### src/rtl/mux16_scan_serializer_pkg.sv
// Shared types and constants for the 16:1 mux select sequencer.
// Parity beat is enabled by defining MUX16_SCAN_PARITY_EN.
package mux_pkg;

  localparam int DATA_W = 16;
  localparam int SEL_W  = 4;

  typedef enum logic [1:0] {
    IDLE,
    SHIFT,
    PARITY
  } state_e;

  function automatic logic [SEL_W-1:0] sel_first(input bit msb_first);
    return msb_first ? SEL_W'(DATA_W - 1) : '0;
  endfunction

  function automatic logic [SEL_W-1:0] sel_last(input bit msb_first);
    return msb_first ? '0 : SEL_W'(DATA_W - 1);
  endfunction

endpackage

### src/rtl/mux16_scan_serializer_if.sv
// Word-in / bit-out handshake bundle for mux16_scan_serializer.
// master drives words and consumes bits; slave is the serializer.
interface mux16_scan_serializer_if
  import mux_pkg::*;
();

  logic              in_valid;
  logic              in_ready;
  logic [DATA_W-1:0] in_data;
  logic              out_valid;
  logic              out_ready;
  logic              out_bit;
  logic              out_last;

  modport master (
    output in_valid,
    output in_data,
    output out_ready,
    input  in_ready,
    input  out_valid,
    input  out_bit,
    input  out_last
  );

  modport slave (
    input  in_valid,
    input  in_data,
    input  out_ready,
    output in_ready,
    output out_valid,
    output out_bit,
    output out_last
  );

endinterface

### src/rtl/mux16_scan_serializer_mux.sv
// 16:1 mux built as a generated tree of 2:1 stages.
// Level l halves the candidates using select[l].
module mux16_1_generate
  import mux_pkg::*;
(
  input  logic [DATA_W-1:0] in,
  input  logic [SEL_W-1:0]  select,
  output logic              y
);

  for (genvar l = 0; l < SEL_W; l++) begin : g_lvl
    localparam int N = DATA_W >> (l + 1);
    logic [N-1:0] v;
    for (genvar i = 0; i < N; i++) begin : g_node
      if (l == 0) begin : g_leaf
        assign v[i] = select[0] ? in[2*i+1] : in[2*i];
      end else begin : g_inner
        assign v[i] = select[l] ? g_lvl[l-1].v[2*i+1]
                                : g_lvl[l-1].v[2*i];
      end
    end
  end

  assign y = g_lvl[SEL_W-1].v[0];

endmodule

### src/rtl/mux16_scan_serializer.sv
// Holds a 16-bit word and steps the mux select through it, one bit per beat.
// Define MUX16_SCAN_PARITY_EN to append an even-parity beat after the data.
module mux16_scan_serializer
  import mux_pkg::*;
#(
  parameter bit MSB_FIRST = 1'b0
) (
  input  logic                 clk,
  input  logic                 rst,
  mux16_scan_serializer_if.slave bus,
  output logic [SEL_W-1:0]     sel,
  output logic                 busy
);

  localparam logic [SEL_W-1:0] SEL_FIRST = sel_first(MSB_FIRST);
  localparam logic [SEL_W-1:0] SEL_LAST  = sel_last(MSB_FIRST);

  state_e            state_q;
  logic [DATA_W-1:0] hold_q;
  logic [SEL_W-1:0]  sel_q;
  logic [SEL_W-1:0]  sel_d;
  logic              beat;
  logic              at_last;
  logic              mux_y;

  assign beat    = bus.out_valid && bus.out_ready;
  assign at_last = (sel_q == SEL_LAST);
  assign sel_d   = MSB_FIRST ? sel_q - 1'b1 : sel_q + 1'b1;

  always_ff @(posedge clk) begin
    if (rst) begin
      state_q <= IDLE;
      hold_q  <= '0;
      sel_q   <= '0;
    end else begin
      unique case (state_q)
        IDLE: begin
          if (bus.in_valid) begin
            hold_q  <= bus.in_data;
            sel_q   <= SEL_FIRST;
            state_q <= SHIFT;
          end
        end
        SHIFT: begin
          if (beat) begin
            // terminal index is compared, so sel never wraps
            if (at_last) begin
`ifdef MUX16_SCAN_PARITY_EN
              state_q <= PARITY;
`else
              state_q <= IDLE;
`endif
            end else begin
              sel_q <= sel_d;
            end
          end
        end
`ifdef MUX16_SCAN_PARITY_EN
        PARITY: begin
          if (beat) state_q <= IDLE;
        end
`endif
        default: state_q <= IDLE;
      endcase
    end
  end

  mux16_1_generate u_mux (
    .in     (hold_q),
    .select (sel_q),
    .y      (mux_y)
  );

  assign bus.in_ready  = (state_q == IDLE);
  assign bus.out_valid = (state_q != IDLE);
  assign busy          = (state_q != IDLE);
  assign sel           = sel_q;

`ifdef MUX16_SCAN_PARITY_EN
  assign bus.out_bit  = (state_q == PARITY) ? ^hold_q : mux_y;
  assign bus.out_last = (state_q == PARITY);
`else
  assign bus.out_bit  = mux_y;
  assign bus.out_last = (state_q == SHIFT) && at_last;
`endif

endmodule

### src/flat_wrapper.sv
// flat-port wrapper written by rule: the top's interface ports become plain ports
module mux16_scan_serializer_flat import mux_pkg::*;
#(
  parameter bit MSB_FIRST = 1'b0
)
  (clk, rst, sel, busy, bus_in_valid, bus_in_data, bus_out_ready, bus_in_ready, bus_out_valid, bus_out_bit, bus_out_last);
  mux16_scan_serializer_if bus_i ();
  input  logic clk;
  input  logic rst;
  output logic [SEL_W-1:0] sel;
  output logic busy;
  input wire logic [$bits(bus_i.in_valid)-1:0] bus_in_valid;
  input wire logic [$bits(bus_i.in_data)-1:0] bus_in_data;
  input wire logic [$bits(bus_i.out_ready)-1:0] bus_out_ready;
  output wire logic [$bits(bus_i.in_ready)-1:0] bus_in_ready;
  output wire logic [$bits(bus_i.out_valid)-1:0] bus_out_valid;
  output wire logic [$bits(bus_i.out_bit)-1:0] bus_out_bit;
  output wire logic [$bits(bus_i.out_last)-1:0] bus_out_last;
  assign bus_i.in_valid = bus_in_valid;
  assign bus_i.in_data = bus_in_data;
  assign bus_i.out_ready = bus_out_ready;
  assign bus_in_ready = bus_i.in_ready;
  assign bus_out_valid = bus_i.out_valid;
  assign bus_out_bit = bus_i.out_bit;
  assign bus_out_last = bus_i.out_last;
  mux16_scan_serializer #(.MSB_FIRST(MSB_FIRST)) u_core (.clk(clk), .rst(rst), .bus(bus_i), .sel(sel), .busy(busy));
endmodule
### config.mk
export PLATFORM = ihp-sg13g2
export DESIGN_NAME = mux16_scan_serializer_flat
export DESIGN_NICKNAME = d
export VERILOG_FILES = /design/src/rtl/mux16_scan_serializer_pkg.sv /design/src/rtl/mux16_scan_serializer_if.sv /design/src/rtl/mux16_scan_serializer_mux.sv /design/src/rtl/mux16_scan_serializer.sv /design/src/flat_wrapper.sv
export SDC_FILE = /design/constraint.sdc
export NUM_CORES = 1
export LEC_CHECK = 0
export BUFFER_PORTS_ARGS = -buffer_cell sg13g2_buf_2
export CAP_MARGIN = 20
export CORE_MARGIN = 18
export CORE_UTILIZATION = 40
export DETAILED_ROUTE_END_ITERATION = 8
export PLACE_DENSITY = 0.7
export SLEW_MARGIN = 20
export SYNTH_ARGS = -nofsm -noshare
export SYNTH_HDL_FRONTEND = slang
export SYNTH_SLANG_ARGS = --single-unit
### constraint.sdc
create_clock -name clk -period 1.5 [get_ports clk]
set_input_delay 0.225 -clock clk [delete_from_list [all_inputs] [get_ports clk]]
set_output_delay 0.225 -clock clk [all_outputs]
set_load 0.01 [all_outputs]
# Word level (Yosys, flattened, before mapping)
# Cells that the tools add are included.
[word_totals] register_bits=22 in_bits=20 output_inout_bits=9 elab_cells=41
[classes] add_sub_neg=1 n_eq_ne=6 muxes=23 n_reduce_logical=8
[op_table] operator="1-bit two-way mux" count=15
[op_table] operator="4-bit two-way mux" count=3
[op_table] operator="4-bit case mux with 2 select lines" count=1
[op_table] operator="2-bit two-way mux" count=3
[op_table] operator="4-bit by 1-bit adder with 4-bit output, second input constant" count=1
[op_table] operator="4-bit equality test, second input constant" count=1
[op_table] operator="2-bit by 1-bit inequality test with 1-bit output, second input constant" count=2
[op_table] operator="2-bit inequality test, second input constant" count=2
[op_table] operator="2-bit case mux with 2 select lines" count=1
[op_table] operator="4-bit AND reduction" count=1
[op_table] operator="2-bit nonzero test" count=2
[op_table] operator="3-bit AND reduction" count=1
[op_table] operator="2-bit by 1-bit equality test with 1-bit output, second input constant" count=1
[op_table] operator="1-bit logical AND" count=2
[op_table] operator="2-bit logical NOT" count=1
[op_table] operator="2-bit AND reduction" count=1

# Logic depth before layout (Yosys ltp)
# Gate-level depths: netlist (run 1).
[depth] depth_word=4 depth_mapped=6 depth_no_buf=4

# Modules after synthesis
# Synthesis (run 1) repeated with hierarchy kept, for this count alone.
[hier_totals] hier_cells=108 area_unflattened_um2=1968.6
[modules_own_cells] mod="mux16_scan_serializer" n_inst=1 cells_per_inst=103 area_per_inst_um2=1778.1 seq_area_each_um2=1028.8
[modules_own_cells] mod="mux16_1_generate" n_inst=1 cells_per_inst=5 area_per_inst_um2=190.5 seq_area_each_um2=0.0

# Worst setup path before layout (run 1)
# OpenSTA, ideal clock, no wires.
[synth_timing] kind="register to output" start="register u_core.sel_q[1] (netlist: u_core.sel[1])" end="output port bus_out_bit" arrival_time_ns=0.736 t_required_ns=1.275 setup_slack_ns=0.539 path_stages_with_launch=6 n_path_buf=1 path_cell_list="dfrbpq_1 -> buf_8 -> mux4_1 -> and2_1 -> a21oi_1 -> a21oi_1"
[synth_via] elab_chain_len=3 elab_cells_between_ends=7 cone_classes="7 x mux"
[synth_lines] element="start: declaration" line="mux16_scan_serializer.sv:20" source="logic [SEL_W-1:0] sel_q;"
[synth_lines] element="start signal: assignment" line="mux16_scan_serializer.sv:54" source="sel_q <= sel_d;"
[synth_lines] element="1-bit two-way mux (2 in a row)" line="mux16_scan_serializer_mux.sv:18" source="assign v[i] = select[l] ? g_lvl[l-1].v[2*i+1]"
[synth_lines] element="1-bit two-way mux (*)" line="mux16_scan_serializer_mux.sv:18"
[synth_lines] element="end: declaration" line="flat_wrapper.sv:17" source="output wire logic [$bits(bus_i.out_bit)-1:0] bus_out_bit;"
# Mark *: on every way between the ends. The rest lies on a longest branch, timed or not.

# Worst setup path after layout (run 1)
# Same ends and word-level chain as after synthesis.

==> results.sh, run 1 <==
export IMPL_outcome="finished clean"
export IMPL_vias=875
export IMPL_syn_area_mm2=0.00201
export IMPL_ys_ff_latch=21
export IMPL_setup_violations_final=0
export IMPL_worst_setup_path_type="flop to output pin"
export IMPL_first_global_vias=976
export IMPL_hp_class="primary input to flop"
export IMPL_wl_metal4_um=13
export IMPL_start_util_pct=41.9
export IMPL_finalCritPeriodShare_pct=88.7
export IMPL_cts_tree="done"
export IMPL_track_usage_pct=4.69
export IMPL_dp_hpwl_um=2820
export IMPL_fmax_mhz=751
export IMPL_period_needed_ps=1330
export IMPL_hold_buffers=0
export IMPL_hold_viol_final=0
export IMPL_core_area_mm2=0.00480
export IMPL_io_buffers=28
export IMPL_clk_latency_ps=190
export IMPL_rows=18
export IMPL_die_area_mm2=0.0114
export IMPL_gp_congestion=0.497
export IMPL_grt_max_degree=9
export IMPL_start_kind="flop"
export IMPL_antenna_found_initial=0
export IMPL_total_power_mw=1.15
export IMPL_hold_slack_ps=205
export IMPL_die_h_um=107
export IMPL_cts_root_buf="buf_4"
export IMPL_vdd_drop_max_mv=4.92
export IMPL_cts_made_buffers=5
export IMPL_fin_util_pct=50.3
export IMPL_end_kind="output pin"
export IMPL_ys_types=23
export IMPL_worst_r2r_cell_count=5
export IMPL_drtPass1Iterations=4
export IMPL_routed_wl_um=3550
export IMPL_finalSetupTns_ps=0
export IMPL_overflow=0
export IMPL_grt_first_pass_wirelength_um=5640
export IMPL_cts_sinks=21
export IMPL_finalClockSkew_ps=3.09
export IMPL_antenna_cells=0
export IMPL_postCtsSetupBuffers=0
export IMPL_holdPathStages=3
export IMPL_drtIter0Drc=40
export IMPL_post_cts_resized=0
export IMPL_clkTransAtPathRegs_ps=40
export IMPL_viasPerCell=5.15
export IMPL_nWellTaps=0
export IMPL_drc=0
export IMPL_drv_fanout=0
export IMPL_syn2layout_area_growth_pct=20.1
export IMPL_ys_seq_area_share_pct=51.1
export IMPL_wl_metal2_um=1890
export IMPL_die_w_um=107
export IMPL_cp_data_required_time_ps=1270
export IMPL_htreeDepth=2
export IMPL_relSlewSlack_pct=91.9
export IMPL_ys_flop_type="dfrbpq_1"
export IMPL_postSynthAreaPerCell_um2=17.3
export IMPL_wl_per_cell_um=20.9
export IMPL_maxSlewViolCount=0
export IMPL_cp_arrival_ps=1110
export IMPL_leakage_nw=157
export IMPL_path_max_fanout=7
export IMPL_cap_violations=0
export IMPL_yosys_warnings=1
export IMPL_layout_drive_gt1_share_pct=21.2
export IMPL_powerDensity_mw_per_mm2=475
export IMPL_rsz0062_at_grt="false"
export IMPL_synth_cells=116
export IMPL_tightest_slew_ps=202
export IMPL_io_pins=29
export IMPL_metal3_length_um=1650
export IMPL_nets=189
export IMPL_cts_path_max_buffers=2
export IMPL_ant_nets=0
## cell families (layout without fill, tap and decap cells)
family | Yosys count | count (layout) | share of synthesized area [%]
simple gates | 48 | 48 | 18.8
other cells | 1 | 21 | 0.361
buf+inv | 14 | 48 | 8.03
mux | 5 | 5 | 8.48
xor+xnor | 1 | 1 | 0.721
flops | 21 | 21 | 51.1
compound gates | 26 | 26 | 12.5
## power breakdown
| group | switching (mW) | internal, mW |
|---|---|---|
| registers | 0.0112 | 0.788 |
| logic | 0.0493 | 0.0447 |
| clock network | 0.126 | 0.129 |
| total | 0.187 | 0.961 |
## area by class of cell
class                      instances  area [um2]
inverter                           5        27.2
timing repair buffer              35         305
multi-input combinational         80         815
clock buffer                       5        72.6
tie                               21         152
clock inverter                     3        16.3
fill                             282        2380
sequential                        21        1030
## Yosys cell counts, types with 2 or more instances
library cell   n  area [um2]
mux4_1         4         152
buf_8          4        94.3
dfrbpq_1      21        1030
nand2_1       35         254
inv_1          5        27.2
and2_1         2        18.1
buf_1          3        21.8
a21oi_1       22         200
nand3_1        3        27.2
nor3_1         2        18.1
nor2_1         2        14.5
buf_2          2        18.1
## layout by cell type (no fill, tap or decap), types with 2 or more instances in the layout
cell type   n
buf_2      28
nor2_1      2
nor3_1      2
buf_1       7
inv_1       8
mux4_1      4
nand3_1     3
buf_4       5
and2_1      2
dfrbpq_1   21
a21oi_1    22
tiehi      21
nand2_1    35
## worst max-delay path, stage by stage, from the launching register on
cell and delay (ps):
dfrbpq_1 300, mux4_1 280, and2_1 80, a21oi_1 70, a21oi_1 90, buf_2 100
## layer usage
layer	global-route usage, %	vias up	part of all wire (%)
Metal5	0	-	0
Metal4	0	0	0.37
Metal3	7.85	2	46
Metal2	11.3	379	53
Metal1	-	494	-
## per-stage QoR
stage / area (um2) / instances / worst slack [ps]
floorplan: 2160 / 136 / 539
global placement: 2330 / 162 / 431
detailed placement: 2330 / 162 / 383
CTS: 2420 / 170 / 157
global route: 2420 / 170 / 108
finish: 2420 / 170 / 169
## state kept, by name (all words and copies together) (netlist names)
| name | cells |
|---|---|
| u_core.hold_q | 16 |
| u_core.sel | 4 |
| u_core.state_q | 1 |
## final timing paths
path                startpoint                end  slack (ps)
min reg2reg  u_core.hold_q[15]  u_core.hold_q[15]         300
max              u_core.sel[1]        bus_out_bit         170
min             bus_in_data[3]   u_core.hold_q[3]         200
max reg2reg  u_core.state_q[0]      u_core.sel[2]         450
No activity file was read; power rests on OpenSTA's default activity.
==> run 2, diff against run 1 <==
--- a/config.mk
+++ b/config.mk
@@ -5,7 +5,7 @@
 export SDC_FILE = /design/constraint.sdc
 export NUM_CORES = 1
 export LEC_CHECK = 0
-export BUFFER_PORTS_ARGS = -buffer_cell sg13g2_buf_2
+export BUFFER_PORTS_ARGS = -buffer_cell sg13g2_buf_4
 export CAP_MARGIN = 20
 export CORE_MARGIN = 18
 export CORE_UTILIZATION = 40
==> results.sh, run 2 (synthesis gave the netlist of run 1 again) <==
export IMPL_leakage_nw=150
export IMPL_path_max_fanout=8
export IMPL_ant_nets=0
export IMPL_drc=0
export IMPL_hold_buffers=0
export IMPL_post_cts_resized=0
export IMPL_tightest_slew_ps=216
export IMPL_antenna_cells=0
export IMPL_wl_per_cell_um=22.1
export IMPL_outcome="finished clean"
export IMPL_dp_hpwl_um=3060
export IMPL_cts_sinks=21
export IMPL_holdPathStages=2
export IMPL_postPlaceCellArea_mm2=0.00249
export IMPL_rsz0062_at_grt="false"
export IMPL_finalClockSkew_ps=2.43
export IMPL_drtPass1Iterations=3
export IMPL_relSlewSlack_pct=91.4
export IMPL_worst_setup_path_type="flop to output pin"
export IMPL_hold_slack_ps=159
export IMPL_nets=190
export IMPL_mostFrequentLayoutCell="nand2_1"
export IMPL_drv_fanout=0
export IMPL_cts_root_buf="buf_4"
export IMPL_cts_tree="done"
export IMPL_layout_drive_gt1_share_pct=21.1
export IMPL_viasPerCell=5.22
export IMPL_overflow=0
export IMPL_die_w_um=107
export IMPL_r2r_start="u_core.state_q[0]"
export IMPL_die_area_mm2=0.0114
export IMPL_final_cell_mix="35 x nand2_1, 33 x buf_4, 22 x a21oi_1"
export IMPL_cap_violations=0
export IMPL_routed_wl_um=3780
export IMPL_core_area_mm2=0.00480
export IMPL_grt_max_degree=9
export IMPL_worst_r2r_cell_count=5
export IMPL_start_kind="flop"
export IMPL_clk_latency_ps=190
export IMPL_hp_start="rst"
export IMPL_hold_viol_final=0
export IMPL_top_register="u_core.hold_q"
export IMPL_drtIter0Drc=51
export IMPL_finalCritPeriodShare_pct=89.4
export IMPL_first_global_vias=938
export IMPL_clkTransAtPathRegs_ps=40
export IMPL_powerDensity_mw_per_mm2=453
export IMPL_finalSetupTns_ps=0
export IMPL_gp_congestion=0.496
export IMPL_cp_arrival_ps=1120
export IMPL_period_needed_ps=1340
export IMPL_design_area_mm2=0.00258
export IMPL_syn2layout_area_growth_pct=28.0
export IMPL_fmax_mhz=746
export IMPL_antenna_found_initial=0
export IMPL_cp_data_required_time_ps=1270
export IMPL_io_buffers=28
export IMPL_worst_r2r_setup_slack_ps=400
export IMPL_rows=18
export IMPL_cts_made_buffers=5
export IMPL_grt_first_pass_wirelength_um=6000
export IMPL_cts_path_max_buffers=2
export IMPL_track_usage_pct=5.10
export IMPL_htreeDepth=2
export IMPL_postCtsSetupBuffers=0
export IMPL_whs_endpoint="u_core.hold_q[9]"
export IMPL_io_pins=29
export IMPL_start_util_pct=41.9
export IMPL_maxSlewViolCount=0
export IMPL_setup_violations_final=0
export IMPL_vias=892
export IMPL_nWellTaps=0
export IMPL_die_h_um=107
export IMPL_largest_reg_flops=16
export IMPL_vdd_drop_max_mv=3.07
export IMPL_hp_class="primary input to flop"
export IMPL_r2r_end="u_core.sel[2]"
export IMPL_end_kind="output pin"
==> run 2: stage by stage <==
stage	instances	power (mW)	worst slack [ps]	util, %
final	171	1.17	159	53.7
after global routing	171	1.21	41.4	53.7
after CTS	171	1.18	162	53.7
after detailed placement	163	0.919	383	51.8
after global placement	163	0.915	418	51.8
after floorplan	136	0.873	539	-
==> run 2: area by class of cell <==
| type | count | area (um2) |
|---|---|---|
| multi-input cells | 80 | 815 |
| tie cells | 21 | 152 |
| fillers | 284 | 2220 |
| clock inverters | 3 | 16.3 |
| flip-flops and latches | 21 | 1030 |
| inverters | 5 | 27.2 |
| clock buffers | 5 | 72.6 |
| repair buffers | 36 | 464 |
==> run 2: worst max path at each step <==
stage,startpoint,end,slack (ps),cells after the start
3_3_place_gp,u_core.sel[1],bus_out_bit,420,5
2_1_floorplan,u_core.sel[1],bus_out_bit,540,5
3_5_place_dp,u_core.sel[0],bus_out_bit,380,5
4_1_cts,u_core.sel[0],bus_out_bit,160,5
5_1_grt,u_core.sel[0],bus_out_bit,40,5
6_report,u_core.sel[0],bus_out_bit,160,5
==> run 2: routing by layer <==
metal / wire [um] / part of all wire [%] / vias up / track usage (%)
Metal5: 0 / 0 / - / 0
Metal4: 23 / 0.61 / 0 / 0
Metal3: 1730 / 46 / 4 / 7.94
Metal2: 2030 / 54 / 392 / 13.1
Metal1: - / - / 496 / -
==> run 2: power by group <==
part | switching (mW) | internal (mW)
clock network | 0.128 | 0.129
registers | 0.0123 | 0.788
logic | 0.0504 | 0.0594
total | 0.191 | 0.976
==> run 2: critical path, stage by stage (launching register included) <==
cell and delay (ps):
dfrbpq_1 310, mux4_1 290, mux2_1 120, nor2_1 60, a21oi_1 50, buf_4 100
==> run 3, diff against run 2 <==
--- a/config.mk
+++ b/config.mk
@@ -9,6 +9,7 @@
 export CAP_MARGIN = 20
 export CORE_MARGIN = 18
 export CORE_UTILIZATION = 40
+export CTS_BUF_LIST = sg13g2_buf_8 sg13g2_buf_16
 export DETAILED_ROUTE_END_ITERATION = 8
 export PLACE_DENSITY = 0.7
 export SLEW_MARGIN = 20
==> results.sh, run 3 (synthesis gave the netlist of run 1 again) <==
export IMPL_track_usage_pct=5.09
export IMPL_hold_buffers=0
export IMPL_grt_first_pass_wirelength_um=5980
export IMPL_start_kind="flop"
export IMPL_path_max_fanout=8
export IMPL_io_pins=29
export IMPL_postCtsSetupBuffers=0
export IMPL_routed_wl_um=3790
export IMPL_nets=190
export IMPL_place_ws_ps=383
export IMPL_cts_path_max_buffers=2
export IMPL_die_area_mm2=0.0114
export IMPL_drc=0
export IMPL_leakage_nw=149
export IMPL_crit_chain="mux4_1 -> mux2_1 -> nor2_1 -> a21oi_1 -> buf_4"
export IMPL_cts_made_buffers=5
export IMPL_total_power_mw=1.31
export IMPL_switching_share_pct=15.9
export IMPL_cts_root_buf="buf_8"
export IMPL_outcome="finished clean"
export IMPL_wl_metal4_um=48
export IMPL_drtIter0Drc=53
export IMPL_htreeDepth=2
export IMPL_p_sw_mw=0.209
export IMPL_worst_setup_path_type="flop to output pin"
export IMPL_grt_max_degree=9
export IMPL_gp_congestion=0.496
export IMPL_io_buffers=28
export IMPL_top_register="u_core.hold_q"
export IMPL_crit_path_start="u_core.sel[0]"
export IMPL_antenna_found_initial=0
export IMPL_die_w_um=107
export IMPL_postLayoutSetupSlackWorst_ps=217
export IMPL_largest_reg_flops=16
export IMPL_cts_tree="done"
export IMPL_clkTransAtPathRegs_ps=30
export IMPL_tightest_slew_ps=217
export IMPL_vias=904
export IMPL_wl_metal2_um=2000
export IMPL_die_h_um=107
export IMPL_layout_drive_gt1_share_pct=21.1
export IMPL_cts_sinks=21
export IMPL_post_cts_resized=0
export IMPL_nWellTaps=0
export IMPL_finalSetupTns_ps=0
export IMPL_clk_latency_ps=140
export IMPL_hp_class="primary input to flop"
export IMPL_ant_nets=0
export IMPL_finalCritPeriodShare_pct=85.5
export IMPL_rows=18
export IMPL_drtPass1Iterations=4
export IMPL_period_needed_ps=1280
export IMPL_overflow=0
export IMPL_path_delay_family="multiplexers"
export IMPL_final_cell_mix="35 x nand2_1, 28 x buf_4, 22 x a21oi_1"
export IMPL_wl_per_cell_um=22.2
export IMPL_fmax_mhz=780
export IMPL_antenna_cells=0
export IMPL_syn2layout_area_growth_pct=30.3
export IMPL_rsz0062_at_grt="false"
export IMPL_mostFrequentLayoutCell="nand2_1"
export IMPL_seqPwrFrac_pct=61.3
export IMPL_setup_violations_final=0
export IMPL_drv_fanout=0
export IMPL_cap_violations=0
export IMPL_core_area_mm2=0.00480
export IMPL_first_global_vias=937
export IMPL_pwr_share_clk_pct=30.3
export IMPL_finalClockSkew_ps=0.553
export IMPL_metal3_length_um=1740
export IMPL_viasPerCell=5.29
export IMPL_cp_data_required_time_ps=1270
export IMPL_critPathSlowestCell="dfrbpq_1"
export IMPL_pwr_share_comb_pct=8.4
export IMPL_relSlewSlack_pct=91.3
export IMPL_intPower_mw=1.10
export IMPL_crit_buf_inv=1
export IMPL_vdd_drop_max_mv=2.75
export IMPL_r2r_start="u_core.state_q[0]"
export IMPL_end_kind="output pin"
export IMPL_cp_arrival_ps=1060
export IMPL_start_util_pct=41.9
export IMPL_hold_viol_final=0
export IMPL_crit_path_max_incr_delay_ps=310
export IMPL_dp_hpwl_um=3060
export IMPL_hp_start="rst"
export IMPL_maxSlewViolCount=0
export IMPL_powerDensity_mw_per_mm2=500
==> run 3: cell count changes in the layout (fill, tap and decap cells not counted) <==
cell / before / now
buf_4: 33 / 28
buf_8: 0 / 5
==> run 3: final timing paths <==
path,to,slack [ps],depth (start not counted)
worst max-delay path,bus_out_bit,220,5
worst min-delay path,u_core.hold_q[9],210,2
worst max register to register,u_core.sel[2],390,5
worst min register to register,u_core.hold_q[9],300,2
==> run 3: layout make-up <==
cell class,count,area (um2)
flip-flops and latches,21,1030
inverters,5,27.2
clock buffers,5,118
tie cells,21,152
clock inverters,3,16.3
multi-input cells,80,815
fillers,279,2180
repair buffers,36,464
==> run 3: routing by layer <==
layer   global-route usage (%)  vias to the layer above  share of wire (%)
Metal1                       -                      499                  -
Metal2                    13.1                      395                 53
Metal3                    7.88                       10                 46
Metal4                       0                        0                1.3
Metal5                       0                        -                  0
==> run 3: power groups by stage <==
stage	combinational (mW)	sequential [mW]	clock, mW
floorplan	0.0691	0.804	0
global placement	0.106	0.809	0
finish	0.110	0.803	0.397
detailed placement	0.109	0.810	0
CTS	0.110	0.803	0.409
global route	0.121	0.805	0.431
==> run 3: per-stage QoR <==
step / utilization (%) / cell area [um2] / std cells / hold WS, ps
floorplan: - / 2160 / 136 / 277
global placement: 51.8 / 2490 / 163 / 289
detailed placement: 51.8 / 2490 / 163 / 292
CTS: 54.6 / 2620 / 171 / 205
global route: 54.6 / 2620 / 171 / 206
finish: 54.6 / 2620 / 171 / 210
